File: config.mk
export PLATFORM = asap7
export DESIGN_NAME = eth_10g_mac_tx_st_ready_latency_adapter
export DESIGN_NICKNAME = d
export VERILOG_FILES = /design/src/rtl/eth_10g_mac_tx_st_ready_latency_adapter_pkg.sv /design/src/rtl/eth_10g_st_sync_fifo.sv /design/src/rtl/eth_10g_mac_tx_st_ready_latency_adapter.sv
export SDC_FILE = /design/constraint.sdc
export NUM_CORES = 1
export LEC_CHECK = 0
export BUFFER_PORTS_ARGS = -buffer_cell BUFx4_ASAP7_75t_R
export CAP_MARGIN = 10
export CORE_MARGIN = 1
export CORE_UTILIZATION = 29
export CORNER = WC
export CTS_CLUSTER_DIAMETER = 8
export DETAILED_ROUTE_END_ITERATION = 8
export HOLD_SLACK_MARGIN = 12.0
export PLACE_DENSITY = 0.53
export SYNTH_ARGS = -nofsm -noshare
export SYNTH_HDL_FRONTEND = slang
export SYNTH_SLANG_ARGS = --single-unit
export TNS_END_PERCENT = 1
File: constraint.sdc
# times in ps, capacitances in fF
create_clock -name clk -period 480 [get_ports clk]
set_input_delay 96 -clock clk [delete_from_list [all_inputs] [get_ports clk]]
set_output_delay 96 -clock clk [all_outputs]
set_load 0.5 [all_outputs]
File: src/rtl/eth_10g_mac_tx_st_ready_latency_adapter_pkg.sv
// Shared defaults and framing state encoding for the
// 10G MAC TX ready-latency adapter.
package eth_10g_mac_tx_st_ready_latency_adapter_pkg;

    localparam int DEF_DATA_W  = 64;
    localparam int DEF_EMPTY_W = 3;
    localparam int DEF_DEPTH   = 4;

    typedef enum logic {
        IDLE,
        IN_PKT
    } state_t;

endpackage

File: src/rtl/eth_10g_st_sync_fifo.sv
// Single-clock FIFO for Avalon-ST beats with an occupancy count.
// Caller must not push when full or pop when empty.
module eth_10g_st_sync_fifo
    import eth_10g_mac_tx_st_ready_latency_adapter_pkg::*;
#(
    parameter int W     = 8,
    parameter int DEPTH = DEF_DEPTH,
    parameter int AW    = $clog2(DEPTH),
    parameter int CW    = AW + 1
) (
    input  logic          clk,
    input  logic          reset_n,
    input  logic          push,
    input  logic          pop,
    input  logic [W-1:0]  wdata,
    output logic [W-1:0]  rdata,
    output logic [CW-1:0] count
);

    logic [W-1:0]  mem [DEPTH];
    logic [AW-1:0] wptr;
    logic [AW-1:0] rptr;

    assign rdata = mem[rptr];

    // Pointer and occupancy tracking; push and pop together keep count.
    always_ff @(posedge clk) begin
        if (!reset_n) begin
            wptr  <= '0;
            rptr  <= '0;
            count <= '0;
        end else begin
            if (push) wptr <= wptr + 1'b1;
            if (pop)  rptr <= rptr + 1'b1;
            case ({push, pop})
                2'b10:   count <= count + 1'b1;
                2'b01:   count <= count - 1'b1;
                default: count <= count;
            endcase
        end
    end

    // Storage write; contents need no reset since count gates reads.
    always_ff @(posedge clk) begin
        if (push) mem[wptr] <= wdata;
    end

endmodule

File: src/rtl/eth_10g_mac_tx_st_ready_latency_adapter.sv
// Converts a ready-latency-0 stream into a ready-latency-1 stream,
// enforcing SOP/EOP framing and counting discarded stray beats.
module eth_10g_mac_tx_st_ready_latency_adapter
    import eth_10g_mac_tx_st_ready_latency_adapter_pkg::*;
#(
    parameter int DATA_W  = DEF_DATA_W,
    parameter int EMPTY_W = DEF_EMPTY_W,
    parameter int DEPTH   = DEF_DEPTH
) (
    input  logic               clk,
    input  logic               reset_n,
    input  logic               in_valid,
    output logic               in_ready,
    input  logic [DATA_W-1:0]  in_data,
    input  logic               in_error,
    input  logic               in_startofpacket,
    input  logic               in_endofpacket,
    input  logic [EMPTY_W-1:0] in_empty,
    output logic               out_valid,
    input  logic               out_ready,
    output logic [DATA_W-1:0]  out_data,
    output logic               out_error,
    output logic               out_startofpacket,
    output logic               out_endofpacket,
    output logic [EMPTY_W-1:0] out_empty,
    output logic [15:0]        drop_count
);

    localparam int PW = DATA_W + EMPTY_W + 3;
    localparam int CW = $clog2(DEPTH) + 1;
    localparam logic [CW-1:0] FULL = CW'(DEPTH);

    state_t state_q;
    state_t state_d;

    logic               acc;
    logic               wr;
    logic               drop;
    logic               w_err;
    logic [EMPTY_W-1:0] w_empty;
    logic               pop;
    logic [PW-1:0]      wdata;
    logic [PW-1:0]      rdata;
    logic [CW-1:0]      count;

    assign in_ready = reset_n && (count < FULL);
    assign acc      = in_valid && in_ready;
    assign pop      = out_ready && (count != '0);
    assign wdata    = {in_data, w_err, in_startofpacket,
                       in_endofpacket, w_empty};

    eth_10g_st_sync_fifo #(
        .W     (PW),
        .DEPTH (DEPTH)
    ) u_fifo (
        .clk     (clk),
        .reset_n (reset_n),
        .push    (wr),
        .pop     (pop),
        .wdata   (wdata),
        .rdata   (rdata),
        .count   (count)
    );

    // Framing state register.
    always_ff @(posedge clk) begin
        if (!reset_n) state_q <= IDLE;
        else          state_q <= state_d;
    end

    // Framing decisions: drop strays, flag truncated frames, clean empty.
    always_comb begin
        state_d = state_q;
        wr      = 1'b0;
        drop    = 1'b0;
        w_err   = in_error;
        w_empty = in_endofpacket ? in_empty : '0;
        case (state_q)
            IDLE: begin
                if (acc) begin
                    if (!in_startofpacket) begin
                        drop = 1'b1;
                    end else begin
                        wr = 1'b1;
                        if (!in_endofpacket) state_d = IN_PKT;
                    end
                end
            end
            IN_PKT: begin
                if (acc) begin
                    wr = 1'b1;
                    if (in_startofpacket) w_err = 1'b1;
                    if (in_endofpacket)   state_d = IDLE;
                end
            end
            default: state_d = IDLE;
        endcase
    end

    // Saturating count of discarded beats.
    always_ff @(posedge clk) begin
        if (!reset_n)
            drop_count <= '0;
        else if (drop && drop_count != 16'hFFFF)
            drop_count <= drop_count + 16'd1;
    end

    // Output register: a beat is launched only for an out_ready seen
    // in the previous cycle, which gives the downstream latency of 1.
    always_ff @(posedge clk) begin
        if (!reset_n) begin
            out_valid         <= 1'b0;
            out_data          <= '0;
            out_error         <= 1'b0;
            out_startofpacket <= 1'b0;
            out_endofpacket   <= 1'b0;
            out_empty         <= '0;
        end else if (pop) begin
            out_valid         <= 1'b1;
            {out_data, out_error, out_startofpacket,
             out_endofpacket, out_empty} <= rdata;
        end else begin
            out_valid         <= 1'b0;
            out_error         <= 1'b0;
            out_startofpacket <= 1'b0;
            out_endofpacket   <= 1'b0;
        end
    end

endmodule

-- After elaboration in Yosys (flattened, before gate mapping)
Memory sizes are Yosys's and may differ from the RTL's. A register that Yosys moved wholly into a read port is not among the register bits.
Cells that the tools add are included.
- register bits after elaboration: 95
- RAM bits: 280
- input port bits: 74
- output and inout bits: 88
- word-level logic and storage cells: 51
- memories: 1
- memory list (name ; words ; width ; rd ports ; clocked after Yosys merged registers in ; write ports ; RTL line ; source):
    u_fifo.mem ; 4 ; 70 ; 1 ; 1 ; 1 ; eth_10g_st_sync_fifo.sv:20 ; logic [W-1:0] mem [DEPTH];
- $add $sub $neg: 5
- $lt $le $gt $ge: 1
- equal/unequal tests: 3
- multiplexer cells: 22
- bitwise logic cells: 1
- reduce and logical (&&, ||, !) cells: 7
- operator list (kind ; count):
    $add A16 B1 Y16 const B ; 1
    $mux W1 ; 16
    $ne A16 B16 Y1 const B ; 1
    $pmux W3 S2 ; 1
    $add A2 B1 Y2 const B ; 2
    $logic_and A1 B1 Y1 ; 4
    $mux W2 ; 2
    $pmux W1 S2 ; 2
    $add A3 B1 Y3 const B ; 1
    $lt A3 B3 Y1 const B ; 1
    $mux W3 ; 1
    $reduce_bool A3 Y1 ; 1
    $sub A3 B1 Y3 const B ; 1
    $eq A2 B1 Y1 const B ; 1
    $eq A2 B2 Y1 const B ; 1
    $reduce_and A2 Y1 ; 1
    $reduce_bool A2 Y1 ; 1
    $not A1 Y1 ; 1

-- Logic depth before layout (Yosys ltp)
Gate-level depths: netlist of the first run.
- word-level depth: 7
- gate-level depth with buffers: 8
- depth with buffers taken out: 5

-- Cells and area by module
Synthesis of the first run repeated with hierarchy kept, for this count alone.
- cell total of the unflattened synthesis: 1974
- area total of the unflattened synthesis: 245.542 µm²
- modules (own cells, without submodules) (module ; instances ; cells each ; area an instance (µm²) ; sequential area each (µm²)):
    eth_10g_st_sync_fifo ; 1 ; 1485 ; 187.091 ; 84.272
    eth_10g_mac_tx_st_ready_latency_adapter ; 1 ; 489 ; 58.451 ; 25.661

-- Worst setup path before layout of the first run
No wires, ideal clock.
- path kind: flip-flop to flip-flop
- from: reg drop_count[9]
- to: reg drop_count[10]
- setup time: 7.9 ps
- arrival time: 439.7 ps
- data required time: 472.1 ps
- slack: 32.4 ps
- cell stages (with the launch flop): 9
- buffers on the path: 3
- cell sequence: DFFHQNx1 OR5x1 BUFx6f OR3x2 NAND3x2 BUFx6f OAI21x1 OA211x2 BUFx6f
- longest elaborated chain between the ends: 2
- elaborated cells between the ends (all ways): 3
- those cells by class: add/sub: 1; eq/ne: 1; reduce/logical: 1
- ends and longest elaborated chain (item ; RTL line ; source):
    start: declaration ; eth_10g_mac_tx_st_ready_latency_adapter.sv:26 ; output logic [15:0] drop_count
    start signal: assignment ; eth_10g_mac_tx_st_ready_latency_adapter.sv:105 ; drop_count <= drop_count + 16'd1;
    parallel branches: the longest is 2 deep, another holds $add A16 B1 Y16 ; - ;
Several ways; the timed one is not identified.
A chain may end at the register's enable or synchronous reset.

-- Worst setup path after layout of the first run
- from: reg u_fifo.count[2]
- to: out in_ready
- longest elaborated chain between the ends: 2
- ends and longest elaborated chain (item ; RTL line ; source):
    start: declaration ; eth_10g_st_sync_fifo.sv:17 ; output logic [CW-1:0] count
    start signal: assignment ; eth_10g_st_sync_fifo.sv:36 ; 2'b10: count <= count + 1'b1;
    start signal: assignment ; eth_10g_st_sync_fifo.sv:37 ; 2'b01: count <= count - 1'b1;
    start signal: assignment ; eth_10g_st_sync_fifo.sv:38 ; default: count <= count;
    $lt A3 B3 Y1 ; eth_10g_mac_tx_st_ready_latency_adapter.sv:46 ; assign in_ready = reset_n && (count < FULL);
    $logic_and A1 B1 Y1 ; eth_10g_mac_tx_st_ready_latency_adapter.sv:46 ;
    end: declaration ; eth_10g_mac_tx_st_ready_latency_adapter.sv:13 ; output logic in_ready,
Every way passes these cells.

==> results.cfg, run 1 <==
[status]
outcome = completed

[hold_path]
hold_depth = 3
min_path_type = input pin to flip-flop

[placement]
gp_routability_congestion = 0.5328
placed_area_um2 = 255.2
dp_hpwl_mm = 3.575
place_ws_ps = 24.24
io_buffers = 161

[cts]
clk_pin_slew_ps = 19
cts_htree_levels = 2
numCtsBuffers = 34
post-cts-setup-buffer-count = 0
clk_latency_ps = 129
cts_sinks = 377
cts_tree = built
root_buffer = BUFx8
clockBufferDepth = 3

[run]
maxCapViolCount = 0

[finish]
syn_to_final_growth_pct = 14.58
drive_gt1_share_pct = 34.05
nFillCells = 3745
design_area_um2 = 275.8
antenna_cells = 0
fin_nets = 2088

[die]
die_y_um = 30.81
rows = 106
start_util_pct = 29.22
io_pins = 162
core_area_um2 = 823.7
die_area_um2 = 949.3
die_w_um = 30.81

[critical_path]
critPathKind = flip-flop to output port
crit_path_end_kind = output port
path_max_fanout = 5
start_kind = flip-flop
worstPathArrival_ps = 341
crit_required_ps = 384
rr_worst_depth = 4
rrSetupSlack_ps = 45

[synthesis]
synthCells = 1917
synth_area_um2 = 240.7
syn_nets = 1991
synth_top_area_cell = DFFHQNx1
ys_ff_latch = 377
synthFlopType = DFFHQNx1
synth_top_cell_area_share_pct = 45.67
synth_common_cells = 377 x DFFHQNx1, 262 x AO21x1, 240 x INVx1
synthMostInstantiatedCell = DFFHQNx1
avgSynthCellArea_um2 = 0.1256
synthTopCellsByArea = DFFHQNx1 46%, OA211x2 10%, AO21x1 9.5%
synth_seq_area_share_pct = 45.67
synthArstFlopShare_pct = 0
yosysUniqueCellTypes = 27
yosys_warnings = 1

[grt]
overflow = 0
first_global_vias = 14930
grt_pass1_wl_mm = 8.433
grt_max_degree = 94
globalRouteTotalUtil_pct = 6.915

[pwr]
power.density_nw_per_um2 = 8949
irDropWorstVdd_uv = 2626
p_leak_uw = 3.702

[sta]
tns_ps = 0
fin_crit_sh_pct = 91.02
tightest_slew_ps = 212.0
skew_ps = 12.07
max_clock_freq_mhz = 2289
worst_slack_ps = 43.10
slew_viol_final = 0
rsz0062_at_grt = false
fin_crit_ps = 436.9
setup_viol_count_final = 0
holdWs_ps = 20.05
hold_violations = 0
max_slew_margin_pct = 33.74

[drt]
post-route-drc-count = 0
drt-wirelength-per-cell_um = 2.417
finalWirelength_mm = 5.569
num_vias = 16490
final_antenna_net_count = 0
vias_per_cell = 7.156
drt-pass1-iter-count = 4
drtIter0Drc = 446
==> cells by family (layout without fill, tap and decap cells) <==
| family | count (synthesis) | count (layout) | share of synthesized area [%] |
|---|---|---|---|
| AND/OR/NAND/NOR | 548 | 548 | 20.56 |
| AO/OA/AOI/OAI | 522 | 522 | 21.93 |
| buffers and inverters | 463 | 584 | 11.37 |
| flip-flops | 377 | 377 | 45.67 |
| XOR/XNOR | 7 | 7 | 0.4664 |
==> through the flow <==
step,cells,util (%),power (uW)
global placement,2182,30.98,1713
CTS,2300,33.45,2488
global route,2304,33.48,2551
detailed placement,2182,30.98,1718
finish,2304,33.48,2468
floorplan,1917,-,1598
==> cell type report <==
class                           count  area, um2  share of cell area [%]
Inverter                          240      10.59                   3.838
Clock buffer                       41      12.01                   4.356
Tap cell                          266      7.757                   2.812
Timing Repair Buffer              284      27.95                   10.13
Clock inverter                     19      4.097                   1.485
Multi-Input combinational cell   1077      103.4                   37.50
Sequential cell                   377      110.0                   39.88
==> report_power, final <==
part | switching, uW | internal [uW]
clock network | 330 | 439
logic | 250 | 376
registers | 84.3 | 985
total | 664 | 1800
==> registers in the layout, indices dropped and copies added, names as in the netlist, 2 cells and up, named ones only <==
signal and flops:
u_fifo.mem 280, out_data 64, drop_count 16, out_empty 3, u_fifo.count 3, u_fifo.rptr 2, u_fifo.wptr 2
==> worst paths after layout <==
path	from	to
max	u_fifo.count[2]	in_ready
min reg2reg	drop_count[15]	drop_count[15]
min	out_ready	u_fifo.count[2]
max reg2reg	flip-flop	out_data[1]
==> critical path, cell delays in order (launching register included) <==
cell	delay, ps
DFFHQNx1	89
BUFx2	49
AND2x2	35
BUFx4	40
==> cell usage in the layout (no fill, tap or decap), types with 12 or more instances in the layout <==
cell	instances
NOR2x1	121
INVx1	237
AND2x2	83
DFFHQNx1	375
AND3x1	13
BUFx3	12
NAND2x1	165
OA211x2	215
OR3x1	80
BUFx6f	29
BUFx4	161
AND4x1	69
AO21x1	262
BUFx16f	32
OA21x2	31
BUFx2	76
==> routing by layer <==
layer | routed length [um] | vias to the layer above | GRT usage, %
M2 | 2436 | 9132 | 16.81
M7 | 0 | - | 0
M5 | 184 | 2 | 1.682
M3 | 2605 | 709 | 13.56
M4 | 343 | 151 | 1.665
M6 | 0 | 0 | 0
M1 | - | 6494 | -
==> timing repair <==
item / CTS / global route
hold buffers: 58 / 4
hold endpoints to repair: 94 / 6
resized for setup: 0 / 0
No activity file was read; power rests on OpenSTA's default activity.
==> run 2: changes to the inputs <==
--- a/config.mk
+++ b/config.mk
@@ -13,7 +13,7 @@
 export CTS_CLUSTER_DIAMETER = 8
 export DETAILED_ROUTE_END_ITERATION = 8
 export HOLD_SLACK_MARGIN = 12.0
-export PLACE_DENSITY = 0.53
+export PLACE_DENSITY = 0.57
 export SYNTH_ARGS = -nofsm -noshare
 export SYNTH_HDL_FRONTEND = slang
 export SYNTH_SLANG_ARGS = --single-unit
==> results.cfg, run 2 (synthesis gave the netlist of run 1 again) <==
[status]
outcome = completed

[hold_path]
hold_depth = 3
hold_end = u_fifo.mem[1][61]
min_path_type = input pin to flip-flop
hp-start = in_data[55]

[critical_path]
path_max_fanout = 5
r2r-end = u_fifo.mem[3][2]
rr_worst_depth = 5
worstPathArrival_ps = 367
critPathKind = flip-flop to output port
start_kind = flip-flop
crit_path_end_kind = output port
crit_required_ps = 384
r2r-start = u_fifo.count[2]
rrSetupSlack_ps = 25

[drt]
wl_m4_um = 440
final_antenna_net_count = 0
num_vias = 16670
wl_m3_mm = 2.623
drt-pass1-iter-count = 4
drt-m2-wl_mm = 2.324
vias_per_cell = 7.215
drt-wirelength-per-cell_um = 2.392
post-route-drc-count = 0
finalWirelength_mm = 5.527
drtIter0Drc = 423

[die]
rows = 106
core_area_um2 = 823.7
start_util_pct = 29.22
die_w_um = 30.81
die_y_um = 30.81
io_pins = 162
die_area_um2 = 949.3

[cts]
root_buffer = BUFx8
clockBufferDepth = 3
cts_tree = built
numCtsBuffers = 31
post-cts-setup-buffer-count = 0
cts_htree_levels = 1
clk_pin_slew_ps = 26
cts_sinks = 377
clk_latency_ps = 150

[grt]
first_global_vias = 15140
grt_pass1_wl_mm = 8.420
grt_max_degree = 94
globalRouteTotalUtil_pct = 6.833
overflow = 0

[finish]
final_cells = 2311
final_common_cell = DFFHQNx1
drive_gt1_share_pct = 34.28
largest_reg_flops = 280
reg_top3 = u_fifo.mem: 280 flops, out_data: 64 flops, drop_count: 16 flops
fin_nets = 2094
antenna_cells = 0
syn_to_final_growth_pct = 14.98
max_flop_register = u_fifo.mem
final_cell_mix = 375 x DFFHQNx1, 262 x AO21x1, 237 x INVx1
nFillCells = 3701

[placement]
gp_routability_congestion = 0.5252
io_buffers = 161
dp_hpwl_mm = 3.521
dp.cells = 2182

[sta]
fin_crit_sh_pct = 96.39
rsz0062_at_grt = false
skew_ps = 19.89
hold_violations = 0
tns_ps = 0
tightest_slew_ps = 190.5
max_clock_freq_mhz = 2161
slew_viol_final = 0
max_slew_margin_pct = 40.48
fin_crit_ps = 462.7
setup_viol_count_final = 0

[run]
maxCapViolCount = 0

[pwr]
p_leak_uw = 3.693
power.density_nw_per_um2 = 8901
irDropWorstVdd_uv = 3869
-- run 2: cell count changes in the layout (fill, tap and decap cells not counted), sizes merged --
cell and delta:
CKINVDC +3, INV -5, BUF +9
-- run 2: critical path, stage by stage, from the launching register on --
cell	delay [ps]
DFFHQNx1	101
BUFx3	44
AND2x2	32
BUFx4	40
-- run 2: worst max-delay path by stage --
stage	endpoint	cells past startpoint	slack (ps)	start
global route	in_ready	3	0.9	u_fifo.count[2]
CTS	in_ready	3	4	u_fifo.count[2]
floorplan	drop_count[10]	8	32	drop_count[9]
global placement	u_fifo.mem[3][2]	6	19	in_valid
detailed placement	u_fifo.mem[3][2]	6	17	in_valid
finish	in_ready	3	17	u_fifo.count[2]
-- run 2: area by class of cell --
type | count | area, um2 | share of cell area [%]
clock buffer | 41 | 11.90 | 4.299
sequential | 377 | 110.0 | 39.74
clock inverter | 17 | 4.782 | 1.728
tap | 266 | 7.757 | 2.803
multi-input combinational | 1077 | 103.4 | 37.37
timing repair buffer | 293 | 28.34 | 10.24
inverter | 240 | 10.59 | 3.824
-- run 2: where the power goes --
part | total, uW | leakage [uW] | switching (uW) | internal (uW)
Combinational | 624 | 2.34 | 246 | 375
Clock | 770 | 0.301 | 328 | 442
Sequential | 1070 | 1.05 | 85.6 | 983
Total | 2460 | 3.69 | 660 | 1800
-- run 2: timing repair --
action	in CTS	in global routing
endpoints found under the hold margin	190	0
gates resized for setup	0	1
endpoints found under the setup margin	0	1
hold buffers	71	0
-- run 2: metal layers --
| metal | global-route usage [%] | vias to the layer above | part of all wire (%) |
|---|---|---|---|
| M7 | 0 | - | 0 |
| M5 | 1.352 | 0 | 2.5 |
| M2 | 16.62 | 9207 | 42 |
| M1 | - | 6507 | - |
| M3 | 13.73 | 821 | 47 |
| M4 | 1.481 | 139 | 8.0 |
| M6 | 0 | 0 | 0 |
-- run 2: metrics by stage --
| stage | area [um2] | setup WS (ps) | util (%) | total power [uW] | hold slack [ps] |
|---|---|---|---|---|---|
| 2_1_floorplan | 240.7 | 32.40 | - | 1598 | 78.36 |
| 3_3_place_gp | 254.9 | 19.37 | 30.94 | 1707 | 86.23 |
| 3_5_place_dp | 254.9 | 16.59 | 30.94 | 1713 | 85.81 |
| 4_1_cts | 276.8 | 4.483 | 33.60 | 2481 | 12.10 |
| 5_1_grt | 276.8 | 0.9266 | 33.60 | 2546 | 12.29 |
| 6_report | 276.8 | 17.34 | 33.60 | 2464 | 20.99 |
==> run 3: changes to the inputs <==
==> constraint.sdc (replaced) <==
# times in ps, capacitances in fF
create_clock -name clk -period 463 [get_ports clk]
set_input_delay 92.6 -clock clk [delete_from_list [all_inputs] [get_ports clk]]
set_output_delay 92.6 -clock clk [all_outputs]
set_load 0.5 [all_outputs]
==> results.cfg, run 3 (synthesis gave the netlist of run 1 again) <==
[sta]
setup_viol_count_final = 0
skew_ps = 16.24
fin_crit_ps = 447.8
slew_viol_final = 0
max_slew_margin_pct = 30.43
max_clock_freq_mhz = 2233
tightest_slew_ps = 222.6
tns_ps = 0
hold_violations = 0
rsz0062_at_grt = false
fin_crit_sh_pct = 96.72

[finish]
multi_input_area_um2 = 103.5
fin_nets = 2102
nFillCells = 3697
regArea_um2 = 110.0
reg_top3 = u_fifo.mem: 280 flops, out_data: 64 flops, drop_count: 16 flops
final_common_cell = DFFHQNx1
max_flop_register = u_fifo.mem
final_cell_mix = 375 x DFFHQNx1, 262 x AO21x1, 237 x INVx1
drive_gt1_share_pct = 34.47
syn_to_final_growth_pct = 14.79
antenna_cells = 0
final_cells = 2317
largest_reg_flops = 280

[placement]
gp_routability_congestion = 0.5271
io_buffers = 161
dp_hpwl_mm = 3.524
dp.cells = 2188

[drt]
finalWirelength_mm = 5.610
post-route-drc-count = 0
drtIter0Drc = 368
drt-wirelength-per-cell_um = 2.421
num_vias = 16520
drt-pass1-iter-count = 4
vias_per_cell = 7.132
final_antenna_net_count = 0

[critical_path]
worstPathArrival_ps = 355
path_max_fanout = 4
critPathKind = flip-flop to output port
crit_required_ps = 370
crit_path_end_kind = output port
start_kind = flip-flop

[pwr]
p_leak_uw = 3.700
switching_power_uw = 670.6
combPwrFrac_pct = 25.7
sw_frac_of_total_pct = 26.57
power.internal_uw = 1850
clock_power_share_pct = 30.4
power.density_nw_per_um2 = 9135
seqPwrFrac_pct = 44.0
irDropWorstVdd_uv = 4974

[grt]
grt_pass1_wl_mm = 8.473
first_global_vias = 15080
globalRouteTotalUtil_pct = 6.898
overflow = 0
grt_max_degree = 94

[die]
rows = 106
io_pins = 162
core_area_um2 = 823.7
die_w_um = 30.81
start_util_pct = 29.22
die_area_um2 = 949.3
die_y_um = 30.81

[cts]
clk_latency_ps = 145
numCtsBuffers = 30
clockBufferDepth = 3
cts_sinks = 377
cts_htree_levels = 1
root_buffer = BUFx8
cts_tree = built
clk_pin_slew_ps = 26

[hold_path]
min_path_type = input pin to flip-flop

[status]
outcome = completed

[run]
maxCapViolCount = 0
run 3: cell types whose count changed in the layout (fill, tap and decap cells not counted), moves of 2 or more:
cell and change:
INVx3 +2, INVx5 +2, BUFx2 +8, BUFx4f -2, INVx6 -2, BUFx5 +2
run 3: metrics by stage:
stage / power (uW) / setup WS [ps] / hold WS, ps / area, um2 / util [%]
after CTS: 2544 / 2.114 / 12.08 / 275.9 / 33.50
after global routing: 2609 / 0.1806 / 12.43 / 276.3 / 33.54
after detailed placement: 1777 / 6.549 / 87.25 / 255.4 / 31.01
after global placement: 1771 / 8.494 / 86.69 / 255.4 / 31.01
after floorplan: 1656 / 15.40 / 78.36 / 240.7 / -
final: 2524 / 15.19 / 20.23 / 276.3 / 33.54
run 3: path summary, 6_finish.rpt:
path	startpoint	slack, ps	cells after the start	endpoint
worst max-delay path	u_fifo.count[2]	15	3	in_ready
worst min-delay path	in_data[24]	20	3	u_fifo.mem[1][30]
worst max register to register	u_fifo.count[2]	22	6	u_fifo.mem[2][2]
worst min register to register	drop_count[15]	86	1	drop_count[15]
run 3: power groups by stage:
stage / clock network, uW / logic [uW] / registers [uW]
after global placement: 0 / 636 / 1130
after CTS: 780 / 653 / 1110
after floorplan: 0 / 529 / 1130
after global routing: 805 / 687 / 1120
after detailed placement: 0 / 642 / 1140
final: 767 / 648 / 1110
run 3: final cells by class:
| type | instances | share of cell area [%] |
|---|---|---|
| flip-flops and latches | 377 | 39.81 |
| multi-input cells | 1077 | 37.46 |
| repair buffers | 302 | 10.53 |
| clock buffers | 39 | 4.174 |
| inverters | 240 | 3.831 |
| well taps | 266 | 2.807 |
| clock inverters | 16 | 1.398 |
run 3: critical path, cell delays in order, from the launching register on:
cell,delay [ps]
DFFHQNx1,98
BUFx3,43
AND2x4,29
BUFx4,40
run 3: timing repair:
item,4_1_cts,5_1_grt
pin swaps,0,0
hold buffers,68,4
endpoints found under the setup margin,1,18
setup buffers,2,0
hold endpoints to repair,187,4
gates resized for setup,1,3
cloned,0,0
run 3: per-layer routing:
| layer | wire [um] | track usage, % |
|---|---|---|
| M7 | 0 | 0 |
| M6 | 0 | 0 |
| M5 | 187 | 1.490 |
| M4 | 395 | 1.453 |
| M3 | 2625 | 13.64 |
| M2 | 2400 | 16.97 |
